==> config.mk <==
export PLATFORM = asap7
export DESIGN_NAME = mem_port_scheduler
export DESIGN_NICKNAME = d
export VERILOG_FILES = /design/src/rtl/mem_port_scheduler.sv
export SDC_FILE = /design/constraint.sdc
export NUM_CORES = 1
export LEC_CHECK = 0
export BUFFER_PORTS_ARGS = -buffer_cell BUFx3_ASAP7_75t_R
export CAP_MARGIN = 20
export CORE_AREA = 1 1 32.6 32.8
export CORNER = WC
export DETAILED_ROUTE_END_ITERATION = 12
export DIE_AREA = 0 0 33.6 33.8
export PLACE_DENSITY_LB_ADDON = 0.08
export SLEW_MARGIN = 20
export SYNTH_ARGS = -nofsm -noshare
export SYNTH_HDL_FRONTEND = slang
export SYNTH_SLANG_ARGS = --single-unit
==> constraint.sdc <==
# times in ps, capacitances in fF
create_clock -name clk_i -period 580 [get_ports clk_i]
set_clock_uncertainty 5 [all_clocks]
set_input_delay 58 -clock clk_i [delete_from_list [all_inputs] [get_ports clk_i]]
set_output_delay 58 -clock clk_i [all_outputs]
set_load 2 [all_outputs]
==> src/rtl/mem_port_scheduler.sv <==
// Round-robin scheduler funnelling NUM_REQ requesters onto one single-outstanding memory port.
// Optional response watchdog enabled by defining MEM_SCHED_TIMEOUT_EN.
module mem_port_scheduler #(
    parameter int unsigned NUM_REQ     = 3,
    parameter int unsigned ADDR_W      = 32,
    parameter int unsigned DATA_W      = 128,
    parameter int unsigned TIMEOUT_CYC = 1024
) (
    input  logic                         clk_i,
    input  logic                         rst_i,
    input  logic [NUM_REQ-1:0]           req_valid_i,
    input  logic [NUM_REQ*ADDR_W-1:0]    req_addr_i,
    input  logic [NUM_REQ*DATA_W-1:0]    req_data_i,
    input  logic [NUM_REQ*(DATA_W/8)-1:0] req_be_i,
    output logic [NUM_REQ-1:0]           req_ready_o,
    output logic [NUM_REQ-1:0]           res_valid_o,
    output logic [DATA_W-1:0]            res_data_o,
    output logic                         res_err_o,
    output logic                         mem_req_valid_o,
    output logic [ADDR_W-1:0]            mem_req_addr_o,
    output logic [DATA_W-1:0]            mem_req_data_o,
    output logic [DATA_W/8-1:0]          mem_req_be_o,
    input  logic                         mem_req_ready_i,
    input  logic                         mem_res_valid_i,
    input  logic [DATA_W-1:0]            mem_res_data_i,
    output logic                         busy_o,
    output logic                         timeout_o
);

    localparam int unsigned BE_W  = DATA_W / 8;
    localparam int unsigned PTR_W = (NUM_REQ > 1) ? $clog2(NUM_REQ) : 1;

    typedef enum logic [1:0] {IDLE, ISSUE, WAIT} state_e;

    state_e             state_q, state_d;
    logic [PTR_W-1:0]   rr_q, rr_d, gnt_q, gnt_d;
    logic [ADDR_W-1:0]  addr_q, addr_d;
    logic [DATA_W-1:0]  data_q, data_d;
    logic [BE_W-1:0]    be_q, be_d;

    logic               sel_found;
    logic [PTR_W-1:0]   sel_idx;
    logic [ADDR_W-1:0]  sel_addr;
    logic [DATA_W-1:0]  sel_data;
    logic [BE_W-1:0]    sel_be;
    int unsigned        idx;
    logic               res_fire, res_err;

`ifdef MEM_SCHED_TIMEOUT_EN
    localparam int unsigned CNT_W = (TIMEOUT_CYC > 2) ? $clog2(TIMEOUT_CYC) : 1;
    localparam logic [CNT_W-1:0] CNT_MAX = CNT_W'(TIMEOUT_CYC - 1);
    logic [CNT_W-1:0]   cnt_q, cnt_d;
    logic               to_q, to_d;
`endif

    // First valid requester at or after the round-robin pointer, wrapping.
    always_comb begin
        sel_found = 1'b0;
        sel_idx   = '0;
        sel_addr  = '0;
        sel_data  = '0;
        sel_be    = '0;
        idx       = 0;
        for (int unsigned i = 0; i < NUM_REQ; i++) begin
            idx = (32'(rr_q) + i) % NUM_REQ;
            if (!sel_found && req_valid_i[PTR_W'(idx)]) begin
                sel_found = 1'b1;
                sel_idx   = PTR_W'(idx);
                sel_addr  = req_addr_i[idx*ADDR_W +: ADDR_W];
                sel_data  = req_data_i[idx*DATA_W +: DATA_W];
                sel_be    = req_be_i[idx*BE_W +: BE_W];
            end
        end
    end

    always_comb begin
        state_d         = state_q;
        rr_d            = rr_q;
        gnt_d           = gnt_q;
        addr_d          = addr_q;
        data_d          = data_q;
        be_d            = be_q;
        req_ready_o     = '0;
        mem_req_valid_o = 1'b0;
        res_fire        = 1'b0;
        res_err         = 1'b0;
        case (state_q)
            IDLE: begin
                if (sel_found && !rst_i) begin
                    req_ready_o[sel_idx] = 1'b1;
                    gnt_d   = sel_idx;
                    addr_d  = sel_addr;
                    data_d  = sel_data;
                    be_d    = sel_be;
                    rr_d    = (sel_idx == PTR_W'(NUM_REQ - 1)) ? '0 : sel_idx + 1'b1;
                    state_d = ISSUE;
                end
            end
            ISSUE: begin
                mem_req_valid_o = 1'b1;
                if (mem_req_ready_i) state_d = WAIT;
            end
            WAIT: begin
                if (mem_res_valid_i) begin
                    res_fire = 1'b1;
                    state_d  = IDLE;
                end
`ifdef MEM_SCHED_TIMEOUT_EN
                else if (cnt_q == CNT_MAX) begin
                    res_fire = 1'b1;
                    res_err  = 1'b1;
                    state_d  = IDLE;
                end
`endif
            end
            default: state_d = IDLE;
        endcase

        res_valid_o = '0;
        if (res_fire && !rst_i) res_valid_o[gnt_q] = 1'b1;
        res_data_o = (res_fire && !res_err && !rst_i) ? mem_res_data_i : '0;
    end

    always_ff @(posedge clk_i) begin
        if (rst_i) begin
            state_q <= IDLE;
            rr_q    <= '0;
            gnt_q   <= '0;
            addr_q  <= '0;
            data_q  <= '0;
            be_q    <= '0;
        end else begin
            state_q <= state_d;
            rr_q    <= rr_d;
            gnt_q   <= gnt_d;
            addr_q  <= addr_d;
            data_q  <= data_d;
            be_q    <= be_d;
        end
    end

`ifdef MEM_SCHED_TIMEOUT_EN
    // Counter idles at zero outside WAIT, so it is already cleared on WAIT entry.
    always_comb begin
        cnt_d = (state_q == WAIT) ? cnt_q + 1'b1 : '0;
        to_d  = to_q | (res_err && !rst_i);
    end

    always_ff @(posedge clk_i) begin
        if (rst_i) begin
            cnt_q <= '0;
            to_q  <= 1'b0;
        end else begin
            cnt_q <= cnt_d;
            to_q  <= to_d;
        end
    end

    assign res_err_o = res_err && !rst_i;
    assign timeout_o = to_q;
`else
    assign res_err_o = 1'b0;
    assign timeout_o = 1'b0;
`endif

    assign busy_o         = (state_q != IDLE);
    assign mem_req_addr_o = addr_q;
    assign mem_req_data_o = data_q;
    assign mem_req_be_o   = be_q;

endmodule
==> run metrics, run 1 <==
run status=finished clean; vias after detailed routing=35600; final standard cell count with taps included and fillers excluded=4349; area of the die=1140 sq um; Area contributors post-synth=DFFHQNx1_ASAP7_75t_R (16%), AND2x2_ASAP7_75t_R (15%), AO21x1_ASAP7_75t_R (14%), AO221x1_ASAP7_75t_R (9.3%), OA21x2_ASAP7_75t_R (8.6%); growth of design area from synthesis to finish=30.1%; startpoint kind of the worst setup timing path=register; violation count after the first detailed-routing iteration=992; first-pass GRT wire length=20.3 mm; number of max-cap violations=0; count of nets left with antenna violations after detail routing=0; Floorplan Core Area=996 sq um; post-synthesis share of cell area spent on xor and xnor gates=0.0527%; clock buffer count from CTS=17; Reg clk slew, reported paths=23 ps; post-synth top area cell=DFFHQNx1_ASAP7_75t_R; wire length on M2=4.83 mm; Chip Height=33.8 microns; cell count after synthesis=3160; insertion delay to the later sink of the worst-skew pair=122 ps; buffer levels on the longest clock path=2; effective utilization at floorplan=33.3%; CTS tree=built; Slowest cell on crit path=DFFHQNx3_ASAP7_75t_R; main combinational cell family by area after synthesis=compound AO/OA/AOI/OAI gates; LEAKAGE=6020 nW; aggregate global-route resource usage=14.9%; total number of H-tree levels=4; adder-cell share of the synthesized area=0%; complex-gate fraction of the synthesized area=48.0%; placed insts=4177; DR WL/cell=3.42 microns; mean instance size in the synthesized netlist=0.105 sq um; fraction of final layout cells sized beyond drive strength 1=62.2%; Synth Register Bits=181; Tcrit/Tclk final=97.8%; Synth Flop Type=DFFHQNx1_ASAP7_75t_R; endpoint class of the critical path=register; vias in the first global route=30700; count of standard-cell rows=117; Min Clock Period, post-route=567 ps; critical path type=register to register; most instantiated library cell after synthesis=AND2x2_ASAP7_75t_R; port buffer count=974; gp weighted congestion=0.705; share of synthesized area occupied by flip-flops and latches=15.9%; upper clock frequency limit=1760 MHz; sum of net half-perimeters after detailed placement=11.0 mm; count of final setup violators=0; Antenna diodes=0; fin. max-slew vios=0; simple logic cell fraction of the synthesized area=24.3%; pin count of the biggest net entering global routing=109; total power per unit cell area=3980 nW/um^2; count of cell types in the netlist=32; worst IR drop on VDD=1810 uV; DRC violation count after routing=0; yosys warns=1; ports placed on the boundary=977; critical-path cell list=BUFx6f -> BUFx2 -> BUFx5 -> AO21x1 -> OA211x2 -> OR3x1 -> OA21x2; clock net sink count=181; Least-Margin Pin Slew=238 ps; top-area cell type share of the netlist area=15.9%; data arrival time of the critical path=676 ps; Die Wd=33.6 microns; clock root cell=BUFx8_ASAP7_75t_R; number of detailed-route iterations in the first pass=5; most used standard cells in the synthesized netlist=AND2x2_ASAP7_75t_R (577), AO21x1_ASAP7_75t_R (523), BUFx2_ASAP7_75t_R (333), INVx1_ASAP7_75t_R (285), OA21x2_ASAP7_75t_R (279); hold_ws=9.42 ps; Critical Path Fanout Max=58; ys async rst share=0%; cell area after synthesis=332 sq um; maximum cell stage delay along the critical path=127 ps; Worst Hold Class=input pin to register; final hold vios=0; RSZ-0062 raised after global routing=false; required time of the critical path=689 ps; detail-routed via count per cell=8.18; final routed wirelength across all metal layers=14.9 mm; max_slew headroom=25.7%; number of nets in the layout=4707; M4 wire length=1.92 mm; gr ovfl total=0; routed wl M3=6.66 mm
-- repair_timing --
item | in CTS | in global routing
gates resized for setup | 16 | 7
hold buffers | 102 | 10
hold endpoints to repair | 98 | 10
pin swaps | 3 | 4
setup endpoints to repair | 115 | 147
setup buffers | 7 | 10
gates cloned | 2 | 1
-- layer usage --
metal | share of wire (%) | vias to the layer above | global-route usage [%]
M3 | 45 | 2817 | 28.5
M7 | 0.020 | - | 0
M2 | 32 | 18900 | 29.2
M5 | 9.9 | 4 | 9.19
M1 | - | 13200 | -
M6 | 0 | 2 | 0
M4 | 13 | 681 | 6.64
-- report_power, final --
| group | switching, mW | internal [mW] | leakage (nW) |
|---|---|---|---|
| combinational | 0.448 | 0.549 | 5360 |
| sequential | 0.0126 | 0.362 | 508 |
| clock | 0.140 | 0.201 | 154 |
-- path summary, 6_finish.rpt --
kind / start / end / slack, ps / cells past startpoint
setup reg to reg: gnt_q[0]$_SDFFE_PP0P_ / mem_req_data_o[44]$_SDFFE_PP0P_ / 13 / 7
hold / removal: req_data_i[318] / mem_req_data_o[62]$_SDFFE_PP0P_ / 9 / 3
hold reg to reg: mem_req_data_o[106]$_SDFFE_PP0P_ / mem_req_data_o[106]$_SDFFE_PP0P_ / 86 / 1
setup / recovery: gnt_q[0]$_SDFFE_PP0P_ / mem_req_data_o[44]$_SDFFE_PP0P_ / 13 / 7
-- placed cells by master (no fill, tap or decap), drive strengths merged, types with 87 or more instances in the layout --
master  Yosys  final
BUF       355   1245
AND2      578    579
AO21      523    523
INV       287    291
OA21      279    279
OA211     217    217
AO221     213    213
DFFHQN    181    181
AND3      103    103
OR2       101    101
AO222      87     87
-- state kept, by name, indices dropped and copies added, names as in the netlist --
| name | cells |
|---|---|
| mem_req_data_o | 128 |
| rr_q | 1 |
| mem_req_addr_o | 32 |
| mem_req_be_o | 16 |
| gnt_q | 2 |
| state_q | 2 |
-- worst max-delay path, delay by kind of cell (launching register included) --
kind	cells	cell delay (ps)
AO/OA/AOI/OAI	3	141
AND/OR/NAND/NOR	1	47
buffers and inverters	3	212
flip-flops	1	127
-- through the flow --
stage	utilization, %	worst slack [ps]	power [mW]	area, sq um	TNS, ps
global placement	41.2	19.7	1.36	411	0
floorplan	-	94.2	1.11	332	0
global route	43.4	1.33	1.78	432	0
detailed placement	41.2	9.76	1.36	411	0
CTS	42.9	-2.85	1.71	427	-2.85
finish	43.4	12.8	1.72	432	0
-- logic make-up (layout without fill, tap and decap cells) --
family | after synthesis | count (layout)
AO/OA/AOI/OAI | 1418 | 1418
AND/OR/NAND/NOR | 917 | 918
buffers and inverters | 642 | 1536
flip-flops | 181 | 181
other | 1 | 2
XOR/XNOR | 1 | 1
-- cell type report --
| type | count | area (sq um) |
|---|---|---|
| inverters | 287 | 12.7 |
| multi-input cells | 2337 | 241 |
| repair buffers | 1218 | 110 |
| clock buffers | 27 | 6.98 |
| flip-flops and latches | 181 | 52.8 |
| fillers | 5458 | 564 |
| clock inverters | 4 | 0.350 |
| tie cells | 2 | 0.0875 |
| well taps | 293 | 8.54 |
Note: power is estimated with default switching activity, not from simulation.
==> run 2: changes to the inputs <==
PLACE_DENSITY_LB_ADDON = unset   (was 0.08)
SLEW_MARGIN = unset   (was 20)
==> run 2 against run 1 <==
  * The flow now finishes with violations (max-slew violations)
  * Clock power about the same
  * Hold slack lost 1.2 ps
  * Register-to-register slack worse by 6 ps
  * Global-route usage shrank 0.17 points
  * Critical path depth is 2 lower
  * Count of clock-buffer cells in the layout is the same
  * Die area did not move
  * Power is essentially flat
  * Setup slack worse by 6.9 ps
  * Sequential cell count unchanged
  * Critical endpoint is now res_valid_o[0]
  * Largest cell class unchanged
==> run metrics, run 2 (synthesis gave the netlist of run 1 again) <==
run status=finished, violations left; violations in the final reports=max-slew violations; clock root cell=BUFx8_ASAP7_75t_R; count of standard-cell rows=117 (unchanged); Reg clk slew, reported paths=22 ps (-2 ps); count of final setup violators=0 (unchanged); core occupancy in the finished layout=43.2% (-0.16 points); DRC violation count after routing=0 (unchanged); number of detailed-route iterations in the first pass=5 (unchanged); number of max-cap violations=0 (unchanged); global routing's busiest layer=M2; worst path buffer plus inverter count=4 (+1); total power per unit cell area=3990 nW/um^2 (+0.42%); Min Clock Period, post-route=574 ps (+6.93 ps); aggregate global-route resource usage=14.7% (-0.17 points); required time of the critical path=517 ps (-172 ps); ports placed on the boundary=977 (unchanged); insertion delay to the later sink of the worst-skew pair=124 ps (+2 ps); buffer levels on the longest clock path=2 (unchanged); most frequent cells in the layout=BUFx3_ASAP7_75t_R (1001), AND2x2_ASAP7_75t_R (575), AO21x1_ASAP7_75t_R (523); clock net sink count=181 (unchanged); routed wl M3=6.59 mm (-1.1%); M3 Use GR=28.3% (-0.15 points); Least-Margin Pin Slew=326 ps (+88.4 ps); growth of design area from synthesis to finish=29.6%; Reg2Reg Setup Slack=7 ps (-6 ps); violation count after the first detailed-routing iteration=1143 (+15%); effective utilization at floorplan=33.3% (unchanged); Hold Path Cell Cnt=3 (unchanged); startpoint kind of the worst setup timing path=register; area of the die=1140 sq um (unchanged); gp weighted congestion=0.591 (-16%); worst reg2reg path depth=9 (+2); maximum cell stage delay along the critical path=124 ps (-4 ps); Chip Height=33.8 microns (unchanged); Worst Hold Class=input pin to register; max_slew headroom=-1.92% (-28 points); RSZ-0062 raised after global routing=true; final hold vios=0 (unchanged); critical-path cell list=BUFx6f -> BUFx3 -> BUFx24 -> AND3x1 -> BUFx3; worst flop-to-flop path endpoint=mem_req_addr_o[0]$_SDFFE_PP0P_; sum of net half-perimeters after detailed placement=10.8 mm (-1.6%); RR Startpoint=rr_q[0]$_SDFFE_PP0P_; pin count of the biggest net entering global routing=116 (+6.4%); detail-routed via count per cell=8.17 (about the same); count of nets left with antenna violations after detail routing=0 (unchanged); LEAKAGE=5940 nW (-1.3%); hold_ws=8.25 ps (-1.17 ps); total power=1.72 mW (about the same); Slowest cell on crit path=DFFHQNx3_ASAP7_75t_R; clock buffer count from CTS=17 (unchanged); critical path type=register to output pin; vias after detailed routing=35600 (-0.011%); Antenna diodes=0 (unchanged); gr ovfl total=0 (unchanged); M4 wire length=2.22 mm (+15%); number of nets in the layout=4709 (+0.042%); upper clock frequency limit=1740 MHz (-1.2%); DR WL/cell=3.37 microns (-1.7%); number of fill cells=5354 (-1.9%); first-pass GRT wire length=20.1 mm (-0.79%); Floorplan Core Area=996 sq um (unchanged); Critical Path Fanout Max=115 (+98%); Top Family by Delay on Critical Path=buffers and inverters; dominant cell type by count on the critical path=BUFx3_ASAP7_75t_R; fraction of final layout cells sized beyond drive strength 1=62.1% (about the same); total number of H-tree levels=4 (unchanged); CTS tree=built; final standard cell count with taps included and fillers excluded=4351 (+0.046%); Hold Startpoint=req_data_i[200]; worst IR drop on VDD=1980 uV (+9.4%); M2 track utilization from global routing=29.1% (-0.15 points); hold path endpoint=mem_req_data_o[72]$_SDFFE_PP0P_; final routed wirelength across all metal layers=14.6 mm (-1.7%); leading cell type in the layout, fill and taps excluded=BUFx3_ASAP7_75t_R; data arrival time of the critical path=511 ps (-165 ps); placed insts=4170 (-0.17%); vias in the first global route=30500 (-0.40%); fin. max-slew vios=11 (+11); port buffer count=974 (unchanged); Die Wd=33.6 microns (unchanged); endpoint class of the critical path=output pin; flip-flop count of the largest register after layout=128 (unchanged); wire length on M2=4.51 mm (-6.5%); global-route track usage on M4=7.11% (+0.47 points); Tcrit/Tclk final=99.0% (+1.2 points)
==> run 2: tightest hold or removal path, stage by stage <==
cell and delay (ps):
BUFx3_ASAP7_75t_R 23, AO221x1_ASAP7_75t_R 39, OA21x2_ASAP7_75t_R 36
==> run 2: how the worst max path moves through the flow <==
stage	startpoint	endpoint	slack, ps	cells past startpoint
floorplan	rr_q[0]$_SDFFE_PP0P_	mem_req_data_o[62]$_SDFFE_PP0P_	94	8
global placement	gnt_q[0]$_SDFFE_PP0P_	mem_req_data_o[37]$_SDFFE_PP0P_	4	6
detailed placement	gnt_q[0]$_SDFFE_PP0P_	mem_req_be_o[11]$_SDFFE_PP0P_	-2	6
CTS	rr_q[0]$_SDFFE_PP0P_	req_ready_o[0]	1	6
global route	rr_q[0]$_SDFFE_PP0P_	mem_req_addr_o[7]$_SDFFE_PP0P_	-6	9
finish	gnt_q[0]$_SDFFE_PP0P_	res_valid_o[0]	6	5
==> run 2: repair_timing <==
item	CTS	global route
setup endpoints to repair	102	66
cloned	3	0
resized for setup	14	18
endpoints found under the hold margin	122	0
hold buffers	128	0
pin swaps	1	6
setup buffers	12	8
==> run 2: final cells by class <==
type                       instances  area, sq um  area share [%]
tie                                2       0.0875          0.0203
inverter                         287         12.7            2.96
clock buffer                      27         7.03            1.63
clock inverter                     4        0.350          0.0813
sequential                       181         52.8            12.3
tap                              293         8.54            1.98
timing repair buffer            1221          108            25.2
multi-input combinational       2336          240            55.9
==> run 2: metrics by stage <==
step	worst slack, ps	TNS (ps)	area (sq um)
6_report	5.84	0	430
3_3_place_gp	4.02	0	410
3_5_place_dp	-2.09	-3.44	410
2_1_floorplan	94.2	0	332
5_1_grt	-6.46	-16.5	430
4_1_cts	1.30	0	429
==> run 2: report_power, final <==
group / internal (mW) / switching (mW) / total [mW] / leakage (nW)
Sequential: 0.362 / 0.0127 / 0.375 / 508
Clock: 0.203 / 0.139 / 0.342 / 156
Combinational: 0.547 / 0.450 / 1.00 / 5280
Total: 1.11 / 0.601 / 1.72 / 5940
==> run 2: per-layer routing <==
layer / part of all wire, % / up-vias
M1: - / 13200
M2: 31 / 18600
M3: 45 / 3090
M4: 15 / 678
M5: 8.8 / 12
M6: 0.014 / 6
M7: 0.23 / -
==> run 3: changes to the inputs <==
ABC_AREA = 1   (was unset)
CORE_AREA = unset   (was 1 1 32.6 32.8)
CORE_ASPECT_RATIO = 0.5   (was unset)
CORE_UTILIZATION = 45   (was unset)
DIE_AREA = unset   (was 0 0 33.6 33.8)
PLACE_DENSITY = 0.78   (was unset)
==> run 3 against run 2 <==
  * Core utilization increased by 15 points
  * Fmax shrank 6.4%
  * Largest power group unchanged
  * First-iteration DRC count fell by 56%
  * Global-route usage is 3.7 points higher
  * Clock power up 5%
  * Routed wire length up 6.9%
  * Hold slack worse by 5.6 ps
  * Non-clock buffer count is 101 higher
  * Die area fell by 14%
  * Count of clock-buffer cells in the layout is 4 lower
  * Largest cell class unchanged
  * Synthesized cell count grew 6.9%
  * The flow finishes with violations (negative setup slack)
==> run metrics, run 3 <==
clock buffer count from CTS=17 (unchanged); count of final setup violators=4 (+4); detail-routed via count per cell=8.46 (+3.5%); Die Wd=43.2 microns (+29%); vias after detailed routing=38800 (+9.1%); total number of H-tree levels=4 (unchanged); RR Startpoint=gnt_q[0]$_SDFFE_PP0P_; sum of net half-perimeters after detailed placement=12.5 mm (+16%); cell area after synthesis=382 sq um (+15%); flip-flop count of the largest register after layout=128 (unchanged); run status=finished, violations left; worst slack at placement=17.8 ps (+19.9 ps); critical path type=register to output pin; post-synthesis share of cell area spent on xor and xnor gates=0.0878% (+0.035 points); first-pass GRT wire length=21.8 mm (+8.4%); Least-Margin Pin Slew=256 ps (-69.8 ps); Top Family by Delay on Critical Path=simple AND/OR/NAND/NOR gates; violation count after the first detailed-routing iteration=503 (-56%); top-area cell type share of the netlist area=17.4% (+1.5 points); Synth Flop Type=DFFHQNx1_ASAP7_75t_R; Critical Path Fanout Max=5 (-96%); clock root cell=BUFx8_ASAP7_75t_R; ys async rst share=0% (unchanged); RSZ-0062 raised after global routing=true; gr ovfl total=0 (unchanged); Area contributors post-synth=AOI221x1_ASAP7_75t_R (17%), NOR2x1_ASAP7_75t_R (16%), DFFHQNx1_ASAP7_75t_R (14%), OAI21x1_ASAP7_75t_R (11%), NOR3x1_ASAP7_75t_R (7.5%); Antenna diodes=0 (unchanged); Chip Height=22.6 microns (-33%); max_slew headroom=19.9% (+22 points); most instantiated library cell after synthesis=NOR2x1_ASAP7_75t_R; CTS tree=built; Reg2Reg Setup Slack=-4 ps (-11 ps); Min Clock Period, post-route=614 ps (+39.6 ps); maximum cell stage delay along the critical path=129 ps (+6 ps); Final TNS setup=-89.4 ps (-89.4 ps); hold_ws=2.64 ps (-5.61 ps); adder-cell share of the synthesized area=0% (unchanged); fin. max-slew vios=0 (-11); violations in the final reports=negative setup slack; worst path buffer plus inverter count=2 (-2); upper clock frequency limit=1630 MHz (-6.4%); Hold Startpoint=req_data_i[166]; most frequent cells in the layout=BUFx3_ASAP7_75t_R (1011), NOR2x1_ASAP7_75t_R (675), INVx1_ASAP7_75t_R (438); insertion delay to the later sink of the worst-skew pair=122 ps (-2 ps); fraction of final layout cells sized beyond drive strength 1=35.6% (-27 points); leading cell type in the layout, fill and taps excluded=BUFx3_ASAP7_75t_R; ports placed on the boundary=977 (unchanged); core occupancy in the finished layout=57.8% (+15 points); number of nets in the layout=5048 (+7.2%); Worst Hold Class=input pin to register; count of cell types in the netlist=31 (-3.1%); total power per unit cell area=5980 nW/um^2 (+50%); Floorplan Core Area=844 sq um (-15%); worst IR drop on VDD=3200 uV (+62%); simple logic cell fraction of the synthesized area=29.8% (+5.6 points); worst flop-to-flop path endpoint=mem_req_data_o[120]$_SDFFE_PP0P_; required time of the critical path=517 ps (about the same); DR WL/cell=3.41 microns (+1.4%); M4 wire length=2.68 mm (+21%); vias in the first global route=35600 (+17%); Hold Path Cell Cnt=5 (+2); complex-gate fraction of the synthesized area=44.2% (-3.8 points); share of synthesized area occupied by flip-flops and latches=13.8% (-2.1 points); setup slack after layout=-33.7 ps (-39.6 ps); final routed wirelength across all metal layers=15.7 mm (+6.9%); post-synth top area cell=AOI221x1_ASAP7_75t_R; most used standard cells in the synthesized netlist=NOR2x1_ASAP7_75t_R (677), INVx1_ASAP7_75t_R (440), OAI21x1_ASAP7_75t_R (353), AOI221x1_ASAP7_75t_R (326), AO21x1_ASAP7_75t_R (303); Tcrit/Tclk final=106% (+6.8 points); DRC violation count after routing=0 (unchanged); main combinational cell family by area after synthesis=compound AO/OA/AOI/OAI gates; yosys warns=1 (unchanged); number of detailed-route iterations in the first pass=4 (-1); wire length on M2=4.48 mm (-0.69%); port buffer count=974 (unchanged); effective utilization at floorplan=45.2% (+12 points); count of nets left with antenna violations after detail routing=0 (unchanged); LEAKAGE=5950 nW (+0.18%); Synth Register Bits=181 (unchanged); Reg clk slew, reported paths=23 ps (about the same); cell count after synthesis=3379 (+6.9%); final hold vios=0 (unchanged); mean instance size in the synthesized netlist=0.113 sq um (+7.5%); growth of design area from synthesis to finish=27.8%; data arrival time of the critical path=551 ps (+40 ps); number of max-cap violations=0 (unchanged); hold path endpoint=mem_req_data_o[38]$_SDFFE_PP0P_; startpoint kind of the worst setup timing path=register; Slowest cell on crit path=DFFHQNx3_ASAP7_75t_R; aggregate global-route resource usage=18.5% (+3.7 points); count of standard-cell rows=76 (-35%); endpoint class of the critical path=output pin; pin count of the biggest net entering global routing=68 (-41%); critical-path cell list=BUFx3 -> XNOR2x2 -> NAND2x2 -> NAND2x2 -> NOR2x2 -> AOI21x1 -> NAND3x1 -> NOR2x1 -> BUFx3; worst reg2reg path depth=12 (+3); buffer levels on the longest clock path=2 (unchanged); clock net sink count=181 (unchanged); routed wl M3=6.53 mm (-0.85%); gp weighted congestion=0.696 (+18%); area of the die=976 sq um (-14%)
run 3: changes by cell type after synthesis, moves of 87 or more:
| cell | delta |
|---|---|
| INVx1_ASAP7_75t_R | +155 |
| OAI21x1_ASAP7_75t_R | +349 |
| AOI221x1_ASAP7_75t_R | +322 |
| AOI21x1_ASAP7_75t_R | +171 |
| OA211x2_ASAP7_75t_R | -216 |
| NOR2x1_ASAP7_75t_R | +642 |
| AO21x1_ASAP7_75t_R | -220 |
| AND2x2_ASAP7_75t_R | -402 |
| BUFx2_ASAP7_75t_R | -88 |
| AO222x2_ASAP7_75t_R | -87 |
| AO221x1_ASAP7_75t_R | -213 |
| OR2x2_ASAP7_75t_R | -101 |
| OA21x2_ASAP7_75t_R | -263 |
| NOR3x1_ASAP7_75t_R | +176 |
run 3: cells by family after synthesis:
group,count (synthesis)
xor gates and xnor gates,2
DFF,181
and+or+nand+nor,1147
AOI/OAI and AO/OA,1268
buffers and inverters,780
other,1
run 3: power by group:
group | internal [mW] | switching (mW) | total [mW]
Sequential | 0.391 | 0.0387 | 0.430
Clock | 0.215 | 0.144 | 0.360
Combinational | 0.816 | 1.31 | 2.13
Total | 1.42 | 1.49 | 2.92
run 3: stage by stage:
stage	area, sq um	power (mW)	std cells
floorplan	382	2.05	3380
global placement	463	2.42	4367
detailed placement	463	2.45	4367
CTS	485	2.86	4566
global route	488	3.01	4588
finish	488	2.92	4588
run 3: area by class of cell:
type / count / area [sq um]
fill: 4144 / 356
multi-input combinational: 2417 / 283
timing repair buffer: 1322 / 118
sequential: 181 / 52.8
inverter: 443 / 19.7
clock buffer: 23 / 7.10
tap: 191 / 5.57
clock inverter: 8 / 1.47
timing repair inverter: 1 / 0.0875
tie: 2 / 0.0875
run 3: tightest hold or removal path: stages:
cell and delay [ps]:
BUFx3_ASAP7_75t_R 24, AOI221x1_ASAP7_75t_R 21, OAI21x1_ASAP7_75t_R 15, NOR2x1_ASAP7_75t_R 17
AOI21x1_ASAP7_75t_R 13
run 3: what timing repair did:
| item | CTS | global route |
|---|---|---|
| gates cloned | 0 | 4 |
| gates resized for setup | 22 | 43 |
| pin swaps | 7 | 4 |
| setup buffers | 13 | 3 |
| endpoints found under the setup margin | 44 | 134 |
| hold buffers | 155 | 16 |
| endpoints found under the hold margin | 92 | 13 |
run 3: how the worst max path moves through the flow:
| stage | startpoint | endpoint | slack, ps | cells after the start |
|---|---|---|---|---|
| floorplan | rr_q[0]$_SDFFE_PP0P_ | mem_req_data_o[59]$_SDFFE_PP0P_ | 90 | 12 |
| global placement | gnt_q[0]$_SDFFE_PP0P_ | mem_req_data_o[52]$_SDFFE_PP0P_ | 24 | 8 |
| detailed placement | gnt_q[0]$_SDFFE_PP0P_ | mem_req_data_o[43]$_SDFFE_PP0P_ | 18 | 8 |
| CTS | gnt_q[0]$_SDFFE_PP0P_ | req_ready_o[0] | -36 | 9 |
| global route | gnt_q[0]$_SDFFE_PP0P_ | req_ready_o[0] | -51 | 9 |
| finish | gnt_q[0]$_SDFFE_PP0P_ | req_ready_o[0] | -34 | 9 |
run 3: routing by layer:
metal | vias up | GRT usage (%) | part of all wire (%)
M1 | 13700 | - | -
M2 | 20400 | 35.2 | 29
M3 | 3646 | 33.2 | 42
M4 | 1111 | 10.7 | 17
M5 | 20 | 12.7 | 12
M6 | 6 | 0.113 | 0.12
M7 | - | 0 | 0
